$ cat config.mk
export PLATFORM = asap7
export DESIGN_NAME = key_event_queue
export DESIGN_NICKNAME = d
export VERILOG_FILES = /design/src/rtl/key_event_queue.sv
export SDC_FILE = /design/constraint.sdc
export NUM_CORES = 1
export LEC_CHECK = 0
export BUFFER_PORTS_ARGS = -buffer_cell BUFx2_ASAP7_75t_R
export CELL_PAD_IN_SITES_DETAIL_PLACEMENT = 0
export CELL_PAD_IN_SITES_GLOBAL_PLACEMENT = 2
export CORE_MARGIN = 1
export CORE_UTILIZATION = 37
export CORNER = WC
export CTS_CLUSTER_SIZE = 12
export DETAILED_ROUTE_END_ITERATION = 8
export GPL_TIMING_DRIVEN = 0
export PLACE_DENSITY = 0.84
export SKIP_CTS_REPAIR_TIMING = 1
export SKIP_LAST_GASP = 1
export SLEW_MARGIN = 20
export SYNTH_ARGS = -nofsm -noshare
export SYNTH_HDL_FRONTEND = slang
export SYNTH_SLANG_ARGS = --single-unit
$ cat constraint.sdc
# times in ps, capacitances in fF
create_clock -name clk -period 630 [get_ports clk]
set_clock_uncertainty 15 [all_clocks]
set_input_delay 126 -clock clk [delete_from_list [all_inputs] [get_ports clk]]
set_output_delay 126 -clock clk [all_outputs]
set_load 1 [all_outputs]
$ cat src/rtl/key_event_queue.sv
// PS/2 set-2 scan decoder feeding a first-word-fall-through ASCII key FIFO.
// Typematic repeats of the held key are suppressed; the held key is released on its break code.
module key_event_queue #(
    parameter int DEPTH = 8,
    parameter int CNT_W = 4
) (
    input  logic             clk,
    input  logic             rst,
    input  logic             scan_valid,
    input  logic [7:0]       scan_code,
    input  logic             clr,
    input  logic             key_pop,
    output logic             key_valid,
    output logic [7:0]       key_ascii,
    output logic [7:0]       key_held,
    output logic [CNT_W-1:0] key_count,
    output logic             overflow
);

    localparam int PTR_W = $clog2(DEPTH);

    typedef enum logic [1:0] {
        IDLE,
        BRK,
        EXT,
        EXT_BRK
    } dec_state_e;

    dec_state_e       state_q, state_d;
    logic [7:0]       held_code_q, held_code_d;
    logic [7:0]       held_ascii_q, held_ascii_d;
    logic [PTR_W-1:0] wr_ptr_q, wr_ptr_d;
    logic [PTR_W-1:0] rd_ptr_q, rd_ptr_d;
    logic [CNT_W-1:0] count_q, count_d;
    logic             overflow_q, overflow_d;
    logic [7:0]       mem [DEPTH];

    logic             mapped;
    logic [7:0]       ascii_code;
    logic             push_req;
    logic             push;
    logic             pop;
    logic             full;

    // Returns {mapped, ascii}; unmapped codes return 0.
    function automatic logic [8:0] map_code(input logic [7:0] c);
        logic [8:0] r;
        r = '0;
        case (c)
            8'h1C: r = {1'b1, 8'h61}; 8'h32: r = {1'b1, 8'h62};
            8'h21: r = {1'b1, 8'h63}; 8'h23: r = {1'b1, 8'h64};
            8'h24: r = {1'b1, 8'h65}; 8'h2B: r = {1'b1, 8'h66};
            8'h34: r = {1'b1, 8'h67}; 8'h33: r = {1'b1, 8'h68};
            8'h43: r = {1'b1, 8'h69}; 8'h3B: r = {1'b1, 8'h6A};
            8'h42: r = {1'b1, 8'h6B}; 8'h4B: r = {1'b1, 8'h6C};
            8'h3A: r = {1'b1, 8'h6D}; 8'h31: r = {1'b1, 8'h6E};
            8'h44: r = {1'b1, 8'h6F}; 8'h4D: r = {1'b1, 8'h70};
            8'h15: r = {1'b1, 8'h71}; 8'h2D: r = {1'b1, 8'h72};
            8'h1B: r = {1'b1, 8'h73}; 8'h2C: r = {1'b1, 8'h74};
            8'h3C: r = {1'b1, 8'h75}; 8'h2A: r = {1'b1, 8'h76};
            8'h1D: r = {1'b1, 8'h77}; 8'h22: r = {1'b1, 8'h78};
            8'h35: r = {1'b1, 8'h79}; 8'h1A: r = {1'b1, 8'h7A};
            8'h45: r = {1'b1, 8'h30}; 8'h16: r = {1'b1, 8'h31};
            8'h1E: r = {1'b1, 8'h32}; 8'h26: r = {1'b1, 8'h33};
            8'h25: r = {1'b1, 8'h34}; 8'h2E: r = {1'b1, 8'h35};
            8'h36: r = {1'b1, 8'h36}; 8'h3D: r = {1'b1, 8'h37};
            8'h3E: r = {1'b1, 8'h38}; 8'h46: r = {1'b1, 8'h39};
            8'h5A: r = {1'b1, 8'h0D};
            8'h29: r = {1'b1, 8'h20};
            8'h66: r = {1'b1, 8'h08};
            default: r = '0;
        endcase
        return r;
    endfunction

    assign {mapped, ascii_code} = map_code(scan_code);

    always_comb begin
        state_d      = state_q;
        held_code_d  = held_code_q;
        held_ascii_d = held_ascii_q;
        push_req     = 1'b0;
        if (scan_valid) begin
            case (state_q)
                IDLE: begin
                    if (scan_code == 8'hF0) begin
                        state_d = BRK;
                    end else if (scan_code == 8'hE0) begin
                        state_d = EXT;
                    end else if (mapped && scan_code != held_code_q) begin
                        push_req     = 1'b1;
                        held_code_d  = scan_code;
                        held_ascii_d = ascii_code;
                    end
                end
                BRK: begin
                    state_d = IDLE;
                    if (scan_code == held_code_q) begin
                        held_code_d  = '0;
                        held_ascii_d = '0;
                    end
                end
                EXT:     state_d = (scan_code == 8'hF0) ? EXT_BRK : IDLE;
                EXT_BRK: state_d = IDLE;
                default: state_d = IDLE;
            endcase
        end

        // A pop frees the slot, so a push into a full FIFO succeeds when paired with a pop.
        pop        = key_pop && key_valid;
        full       = (count_q == CNT_W'(DEPTH));
        push       = push_req && (!full || pop);
        overflow_d = overflow_q | (push_req && full && !pop);
        wr_ptr_d   = push ? wr_ptr_q + 1'b1 : wr_ptr_q;
        rd_ptr_d   = pop ? rd_ptr_q + 1'b1 : rd_ptr_q;
        count_d    = count_q + CNT_W'(push) - CNT_W'(pop);

        if (clr) begin
            state_d      = IDLE;
            held_code_d  = '0;
            held_ascii_d = '0;
            push         = 1'b0;
            overflow_d   = 1'b0;
            wr_ptr_d     = '0;
            rd_ptr_d     = '0;
            count_d      = '0;
        end
    end

    always_ff @(posedge clk or negedge rst) begin
        if (!rst) begin
            state_q      <= IDLE;
            held_code_q  <= '0;
            held_ascii_q <= '0;
            wr_ptr_q     <= '0;
            rd_ptr_q     <= '0;
            count_q      <= '0;
            overflow_q   <= 1'b0;
        end else begin
            state_q      <= state_d;
            held_code_q  <= held_code_d;
            held_ascii_q <= held_ascii_d;
            wr_ptr_q     <= wr_ptr_d;
            rd_ptr_q     <= rd_ptr_d;
            count_q      <= count_d;
            overflow_q   <= overflow_d;
        end
    end

    always_ff @(posedge clk) begin
        if (push) begin
            mem[wr_ptr_q] <= ascii_code;
        end
    end

    assign key_valid = (count_q != '0);
    assign key_ascii = key_valid ? mem[rd_ptr_q] : '0;
    assign key_held  = held_ascii_q;
    assign key_count = count_q;
    assign overflow  = overflow_q;

endmodule

After elaboration in Yosys (flattened, before gate mapping)
Memory sizes are Yosys's and may differ from the RTL's. Index checks and enable logic that the tools add are counted.

Word-level logic and storage cells: 79. Output and inout port bits: 22. Bits in writable memories: 64. Memories kept: 2. Memory bits (read-only): 1024. Latch bits: 0. Register bits: 29. Input bits: 13.

Shift operators: 0. Bitwise gates (word level): 1. Div/mod/pow operators: 0. Eq/ne operators: 13. Magnitude comparators: 0. Add/sub/neg operators: 4. Mux-type cells: 35. $mul: 0. Reductions and logical operators: 17.

Memories: (name not given) (words 128, width 8, read ports 1, clocked after memory_dff 0, write ports 0, line 49) `case (c)`; mem (words 8, width 8, read ports 1, clocked after memory_dff 0, write ports 1, line 36) `logic [7:0] mem [DEPTH];`.

Operators with widths (number): $mux W8 (12); $pmux W8 S2 (2); $eq A8 B8 Y1 const B (2); $mux W3 (4); $ne A3 B3 Y1 const B (4); $mux W2 (5); $mux W1 (9); $mux W9 (1); $eq A8 B8 Y1 (1); $ne A8 B8 Y1 (1); $add A3 B1 Y3 const B (2); $pmux W2 S3 (1); $reduce_and A6 Y1 (1); $reduce_bool A2 Y1 (3); $logic_and A1 B1 Y1 (5); $add A4 B1 Y4 (1); $eq A2 B2 Y1 const B (2); $eq A4 B4 Y1 const B (1); $mux W4 (1); $ne A4 B4 Y1 const B (1); $reduce_bool A4 Y1 (1); $sub A4 B1 Y4 (1); $reduce_bool A3 Y1 (1); $eq A2 B1 Y1 const B (1); other kinds (6) (7).

Longest topological paths before layout
Gate-level depths: netlist of the first run. An unclocked memory read counts as a cell.

Word-level depth: 12. Depth in mapped cells: 13. Depth with buffers taken out: 12.

Worst setup path after synthesis of the first run
Ideal clock, no wire load.

Path type: input-to-reg. Start: input port scan_code[2]. End: register count_q[2] (netlist: key_count[2]). Required time: 581.1 ps. Stages on the path: 13. Arrival: 625.4 ps. Path slack: -44.3 ps. Cells stage by stage: BUFx6f -> INVx2 -> AND5x1 -> AO32x1 -> OA21x2 -> NOR2x2 -> OR2x2 -> XNOR2x2 -> NAND2x1 -> FAx1 -> XNOR2x2 -> XNOR2x2 -> AND2x2.

Cells in the longest elaborated chain, start to end: 12.

Ends and longest elaborated chain: from (decl) (line 10) `input logic [7:0] scan_code,`; $mem_v2 Z128 W8; $mux W9 (line 49); $logic_and A1 B1 Y1 (line 90) `end else if (mapped && scan_code != held_code_q) begin`; $mux W1 (line 90); $mux W1 (line 88) `end else if (scan_code == 8'hE0) begin`; $mux W1 * (line 86) `if (scan_code == 8'hF0) begin`; $mux W1 * (line 84) `case (state_q)`; $mux W1 * (line 83) `if (scan_valid) begin`; $logic_and A1 B1 Y1 * (line 112) `push = push_req && (!full || pop);`; $add A4 B1 Y4 * (line 116) `count_d = count_q + CNT_W'(push) - CNT_W'(pop);`; $sub A4 B1 Y4 * (line 116); $mux W4 * (line 118) `if (clr) begin`; named net count_d[2] (line 34) `logic [CNT_W-1:0] count_q, count_d;`; to (signal assigned) (line 145) `count_q <= count_d;`; to (decl) (line 34).

Mark *: on every way through the listed nets, which the timed path passes. The rest lies on a longest branch. A chain may end at the register's enable or synchronous reset.

Worst setup path after layout of the first run
Start: register held_code_q[5]. End: register count_q[2] (netlist: key_count[2]).

Cells in the longest elaborated chain, start to end: 11.

Ends and longest elaborated chain: from (decl) (line 30) `logic [7:0] held_code_q, held_code_d;`; from (signal assigned) (line 141) `held_code_q <= held_code_d;`; $ne A8 B8 Y1 (line 90); $logic_and A1 B1 Y1 (line 90); $mux W1 (line 90); $mux W1 (line 88); $mux W1 (line 86); $mux W1 (line 84); $mux W1 (line 83); $logic_and A1 B1 Y1 (line 112); $add A4 B1 Y4 (line 116); $sub A4 B1 Y4 (line 116); $mux W4 (line 118); named net count_d[2] (line 34).

The timed path passes the listed nets, and every way through them passes these cells.

==> results of run 1 <==
## through the flow
step                      hold WS (ps)  power (mW)   util  cell area, um2  TNS (ps)
after floorplan                   59.1       0.240      -            78.4     -38.0
after global placement            61.3       0.270  0.407            83.7     -1045
after detailed placement          61.9       0.271  0.407            83.7     -1058
after CTS                         41.1       0.343  0.416            85.6      -133
after global routing              40.6       0.359  0.420            86.4     -22.2
final                             42.2       0.347  0.420            86.4     -8.23
## worst max-delay path, cell delays in order, from the launching register on
cell,delay [ps]
DFFASRHQNx1,110
XOR2x2,51
AND4x1,26
AND5x1,39
OR4x2,83
OR2x2,49
XNOR2x2,48
NAND2x1,17
FAx1,38
XNOR2x2,64
XNOR2x2,43
AND2x2,28
## kinds of logic after synthesis
| logic type | count (synthesis) | share of synthesized area |
|---|---|---|
| AO/OA/AOI/OAI | 166 | 0.238 |
| XOR/XNOR | 16 | 0.0333 |
| adder cells (fa/ha/maj) | 1 | 0.00265 |
| buffers and inverters | 112 | 0.0878 |
| flip-flops | 84 | 0.350 |
| other | 2 | 0.00114 |
| AND/OR/NAND/NOR | 243 | 0.288 |
## report_power, final
part           switching [mW]  total [mW]  internal (mW)
logic                  0.0675       0.138         0.0696
clock network          0.0455      0.0753         0.0298
registers             0.00954       0.133          0.124
total                   0.122       0.347          0.223
## state kept, by name, indices dropped and copies added (netlist names)
name	cells
key_count	4
key_held	7
state_q	2
mem	56
overflow	1
wr_ptr_q	3
held_code_q	8
rd_ptr_q	3
## routing by layer
metal,track usage,vias up,part of all wire
M1,-,2297,-
M2,0.203,3324,0.40
M3,0.173,332,0.50
M4,0.0235,24,0.085
M5,0.0115,0,0.011
M6,0,0,0
M7,0,-,0
## layout by cell type (no fill, tap or decap), types with 30 or more instances in the layout
cell type	Yosys	final
OAI21x1	32	32
AOI21x1	34	34
AND3x1	56	56
OA211x2	30	30
DFFHQNx1	56	56
INVx1	63	63
NAND2x1	44	44
BUFx2	39	77
OR3x1	56	56
AO21x1	35	35
## final timing paths
check                                    start           end  slack [ps]  depth (start not counted)
worst max-delay path            held_code_q[5]  key_count[2]          -8                         11
worst min-delay path                       rst   key_held[3]          42                          1
worst max register to register  held_code_q[5]  key_count[2]          -8                         11
worst min register to register       mem[7][2]     mem[7][2]          61                          1
max in group asynchronous                  rst  key_count[0]         506                          1
min in group clk                     mem[7][2]     mem[7][2]          61                          1
## cell type report
class / count / area share
multi-input combinational: 426 / 0.500
sequential: 84 / 0.312
buffer: 47 / 0.0474
tap: 106 / 0.0358
timing repair buffer: 41 / 0.0348
inverter: 65 / 0.0334
tie: 30 / 0.0152
clock buffer: 12 / 0.0147
clock inverter: 4 / 0.00675
==> run summary, run 1 <==
The run finished, with violations left. The checks that failed: negative setup slack. The count of max-cap constraint violations is 0. The critical path is of the reg2reg type.

In this run, distinct cell masters in the synthesized netlist total 36. Of all nets on the critical path, the largest fanout is 4. The detail route stage leaves a number of antenna-violating nets equal to 0. The max-slew headroom at the worst pin is 0.378.

Ranked by total cell area, the synthesized netlist is headed by DFFHQNx1 (21%), DFFASRHQNx1 (14%), AND3x1 (6.4%), OR3x1 (6.4%), AOI21x1 (5.1%). The maximum clock insertion buffer count came out at 2. The TritonCTS buffer count is 9. The arrival time of the worst setup path came out at 693 ps. The horizontal die dimension is 16.4 um.

STA classifies the critical path startpoint as a flop. CTS saw 84 sinks. The largest area contributor in the netlist is DFFHQNx1. The die is 16.4 um tall.

The aggregate global routing overflow came out at 0. TritonCTS built the clock tree. Setup violations remaining at the end of the flow were counted as 1. The detailed-route DRC error count is 0. The number of hold violations in the final report came out at 0. The fraction of the cycle the final worst path needs is 1.01. The cell row count is 53. The power density over cell area is 4010 mW/mm2.

The number of register bits inferred by synthesis came out at 84. The number of antenna repair diodes is 0. The routed design uses 157 um of M4 wire. The worst slack at placement is -115 ps. The combined area of the multi-input logic cells came out at 43.2 um2.

The worst-margin pin slew came out at about 200 ps. The maximum vdd ir drop came out at between 1 and 1.5 mV. The wire length on M2 is 738 um. The total core area came out at 206 um2. The via count of the first global-routing pass came out at 5365.

The initial core utilization is 0.375. The floorplan step defined a die boundary enclosing 270 um2. The leakage component of the power is 985 nW. 35 I/O pins were placed.

The detailed-routing iteration count for the pre-antenna-repair pass came out at 4. The root buffer cell is BUFx4. The number of max-slew violations in the final report came out at 0. The sequential area share after synthesis came out at 0.350. After synthesis, the mean cell area works out to 0.123 um2.

The clock insertion delay at the later pin of the skew report came out at a little under 100 ps. Entering global routing, the biggest net connects 29 pins. The worst hold path belongs to the class in2async. The vias after detailed routing came out at 5977. The half-perimeter wire length of the detailed placement result is 1350 um. The area added between synthesis and finish is 12.2%. The wire length per cell came out at 2.26 um. The area share of the largest cell type after synthesis is 0.212.

After the flow finishes, the layout carries non-filler instances totaling 815. The worst setup path is captured at a flop. The minimum setup slack in the final design came out at -8.23 ps. The yosys synthesis warning count is 1.

Subtracting the final worst setup slack from the clock period gives 638 ps. The number of placed cells counting well taps came out at ~790. The layout has 1087 filler cells. The placer congestion estimate is 0.578.

Across every metal layer, demand over resource in global routing totals 0.0846. In the post-synthesis netlist, the cell with the most instances is INVx1. The commonest cells after synthesis are INVx1 (63), AND3x1 (56), DFFHQNx1 (56), OR3x1 (56), NAND2x1 (44). The required time at the endpoint of the critical path is slightly below 700 ps.

The synthesized area came out at 77.0 um2. The first global-routing pass estimated 2880 um of wire. The sum of routed wire length over all layers is roughly 1800 um.

The layout cell share with drive strength beyond 1 came out at 0.288. Setup repair after global routing could not meet its margin everywhere. The leading register cell type out of synthesis is DFFHQNx1. The post-CTS clock slew at the launch and capture registers of the worst setup and hold paths came out at around 40 ps.

The highest achievable clock rate came out at 1570 MHz. The share of flip-flops with an asynchronous set or reset after synthesis is 0.333. The vias per cell came out at between 7 and 8. The violation count after the first detailed-routing iteration is about 130. The number of port buffers came out at 31. In the final design database the tool counted 718 nets. The cell count after synthesis came out at 624. The combined flip-flop and latch cell area is 26.9 um2. Detailed routing placed a total of a little over 900 um of wire on M3. The H-tree was split into 3 levels.
Note: power is estimated with default switching activity, not from simulation.
==> run 2: changes to the inputs <==
==> constraint.sdc (replaced) <==
# times in ps, capacitances in fF
create_clock -name clk -period 536 [get_ports clk]
set_clock_uncertainty 15 [all_clocks]
set_input_delay 107.2 -clock clk [delete_from_list [all_inputs] [get_ports clk]]
set_output_delay 107.2 -clock clk [all_outputs]
set_load 1 [all_outputs]
==> run 2 against run 1 <==
  * The run still ends with negative setup slack unresolved
  * Combinational power is 34% higher
  * Sequential power is 18% higher
  * Fmax is 1.5% higher
  * Wire length is 0.33% higher
  * Worst setup slack worse by 85 ps
  * Die area stayed put
  * First-iteration DRC count is 18% lower
  * Worst hold slack worse by 16 ps
  * Register-to-register slack worse by 85 ps
  * Largest cell class unchanged
==> run summary, run 2 (same netlist as run 1, synthesis figures left out) <==
The flow ran to the end, but the final reports show violations. The checks that failed: negative setup slack. The share of total power dissipated in the clock network is 0.199. The number of hold violations in the final report came out at 0. The area added between synthesis and finish came out at 16.9%. The count of max-cap constraint violations came out at 0.

The largest net degree at the start of global routing came out at 29. The maximum vdd ir drop is between 1.5 and 2 mV. After legalization and detailed placement, the total HPWL measured 1330 um.

The detailed-route DRC error count is 0. Port buffering added 31 buffers. The power density over cell area came out at ~4700 mW/mm2. No sink is reached through more buffers than the 2 on the longest clock path. The number of buffer and inverter instances along the worst setup path came out at 0. The tree is rooted in a BUFx4.

The fill cell instance count of the final layout came out at roughly 1100. The clock insertion delay at the later pin of the skew report came out at 96 ps. The number of cell instances on the worst register-to-register path came out at 11. The register-to-register path setup slack came out at -93 ps. The post-place instance area came out at around 84 um2. The number of max-slew violations in the final report is 0. The remaining number of nets flagged by the antenna check after routing came out at 0. The clock tree from TritonCTS is built. The sum of routed wire length over all layers came out at 1850 um.

The top register by number of flip-flops is mem. After layout, the minimum clock period comes to 629 ps. The placer congestion estimate is 0.561. After clock tree synthesis, the clock-pin slew on the worst setup and hold paths is between 30 and 40 ps. The leakage component of the power is roughly 1100 nW. The number of endpoints failing setup at the final stage came out at 57.

The TritonCTS buffer count is 9. The switching share of power is 0.343. The logic gate share of total power came out at 0.433. The wire length per cell is 2.22 um. In this design, the largest share of critical-path delay is due to simple AND/OR/NAND/NOR gates.

The flip-flop count of the largest register, all copies and words added is 56. The highest achievable clock rate came out at ~1600 MHz. The horizontal die dimension is 16.4 um. The die footprint came out at between 200 and 300 um2.

The most critical setup path has its startpoint at held_code_q[3]. The largest stage delay on the critical path is approximately 110 ps. The critical path in this run is classified as reg2reg. The slowest stage of the critical path belongs to the cell DFFASRHQNx1.

The initial core utilization came out at 0.375. The layout cell share with drive strength beyond 1 came out at 0.318. The number of antenna repair diodes is 0. The minimum setup slack in the final design is -92.9 ps. Headroom to the max-slew limit came out at 0.371. The arrival time of the worst setup path came out at a little under 700 ps. The most common library cell in the layout ignoring fill and taps is BUFx2. The floorplan has 53 rows. Internal power comes to ~0.28 mW. For the pin with the worst max-slew slack, the measured transition is 201 ps.

Of the available clock period, the critical path in the final layout requires 1.17. The vertical die dimension is 16.4 um. The core region is 206 um2.

35 I/O pins were placed. The global-route wire length before repair is 2860 um. The via count of the first global-routing pass is 5432. In this run the worst setup path terminates at key_count[2]. The violation count after the first detailed-routing iteration came out at 103. The path class of the tightest hold or removal check is in2async.

For this run, the total global-route usage over all layers was measured as 0.0837. The vias after detailed routing is about 6000. The relative contribution of sequential cells to total power is 0.368. The library cells used most frequently in the layout, excluding fill and tap cells, are BUFx2 (62), INVx1 (61), AND3x1 (56), OR3x1 (56), DFFHQNx1 (56).

Setup repair after global routing could not meet its margin everywhere. The final non-filler cell area is 90.0 um2. The count of H-tree levels built during CTS is 3.

The net total in the final layout came out at 735. The count of clock tree sinks came out at 84. Summed over all layers, the global routing overflow is 0. The signal on the critical path passes through XOR2x2 -> AND4x1 -> AND5x2 -> OR4x2 -> OR2x6 -> XNOR2x2 -> NAND2x1 -> FAx1 -> XNOR2x2 -> XNOR2x2 -> AND2x2. The switching power is roughly 0.15 mW.

In this run the critical register-to-register path is launched from held_code_q[3]. STA classifies the critical path startpoint as a flop. The endpoint class of the critical path is a flop. The instance count on the critical path came out at 11. For this run, the detailed router's first-pass iteration total came to 4. The endpoint identified for the worst register-to-register timing path is key_count[2]. The vias per cell is roughly 7.3. By instance count, the cell type seen most on the critical path is XNOR2x2. The required time at the endpoint of the critical path is approximately 590 ps.

The critical-path maximum fanout came out at 4. The post-layout total power came out at 0.427 mW.
run 2: changes by cell type in the layout (fill, tap and decap cells not counted), sizes merged:
cell / change
CKINVDC: -1
BUF: +15
INV: +3
run 2: power groups by stage:
stage	registers (mW)	logic (mW)	clock network [mW]
after floorplan	0.161	0.121	0
after global placement	0.162	0.154	0
after detailed placement	0.162	0.155	0
after CTS	0.157	0.155	0.0862
after global routing	0.158	0.193	0.0908
final	0.157	0.185	0.0852
run 2: worst min-delay path by stage:
stage / slack [ps] / cells past startpoint / endpoint
after floorplan: 59 / 1 / mem[3][6]
after global placement: 61 / 1 / mem[7][0]
after detailed placement: 61 / 1 / mem[7][4]
after CTS: 25 / 1 / key_held[3]
after global routing: 24 / 1 / key_held[3]
final: 26 / 1 / key_held[3]
run 2: layer usage:
| layer | up-vias | routed length, um | track usage |
|---|---|---|---|
| M5 | 0 | 17 | 0.0121 |
| M1 | 2331 | - | - |
| M2 | 3368 | 759 | 0.205 |
| M6 | 0 | 0 | 0 |
| M3 | 357 | 919 | 0.168 |
| M7 | - | 0 | 0 |
| M4 | 19 | 152 | 0.0217 |
run 2: area by class of cell:
class | instances | area, um2 | share of cell area
flip-flops and latches | 84 | 26.9 | 0.299
repair buffers | 59 | 5.29 | 0.0588
well taps | 106 | 3.09 | 0.0343
inverters | 65 | 2.92 | 0.0324
plain buffers | 46 | 5.00 | 0.0555
multi-input cells | 426 | 43.9 | 0.488
clock buffers | 10 | 1.09 | 0.0121
clock inverters | 6 | 0.481 | 0.00534
tie cells | 30 | 1.31 | 0.0146
run 2: stage by stage:
| stage | setup slack (ps) | TNS [ps] | util | hold slack (ps) | cells |
|---|---|---|---|---|---|
| 2_1_floorplan | -113 | -767 | - | 59.0 | 652 |
| 3_3_place_gp | -186 | -5369 | 0.410 | 61.1 | 789 |
| 3_5_place_dp | -186 | -5375 | 0.410 | 61.3 | 789 |
| 4_1_cts | -119 | -1725 | 0.417 | 24.5 | 805 |
| 5_1_grt | -105 | -1746 | 0.438 | 23.7 | 832 |
| 6_report | -92.9 | -1033 | 0.438 | 25.9 | 832 |
run 2: worst register-to-register path, delay by kind of cell, from the launching register on:
family	cells	stage delay, ps
xor gates and xnor gates	4	202
adders and majority gates	1	36
DFF	1	107
and+or+nand+nor	6	244
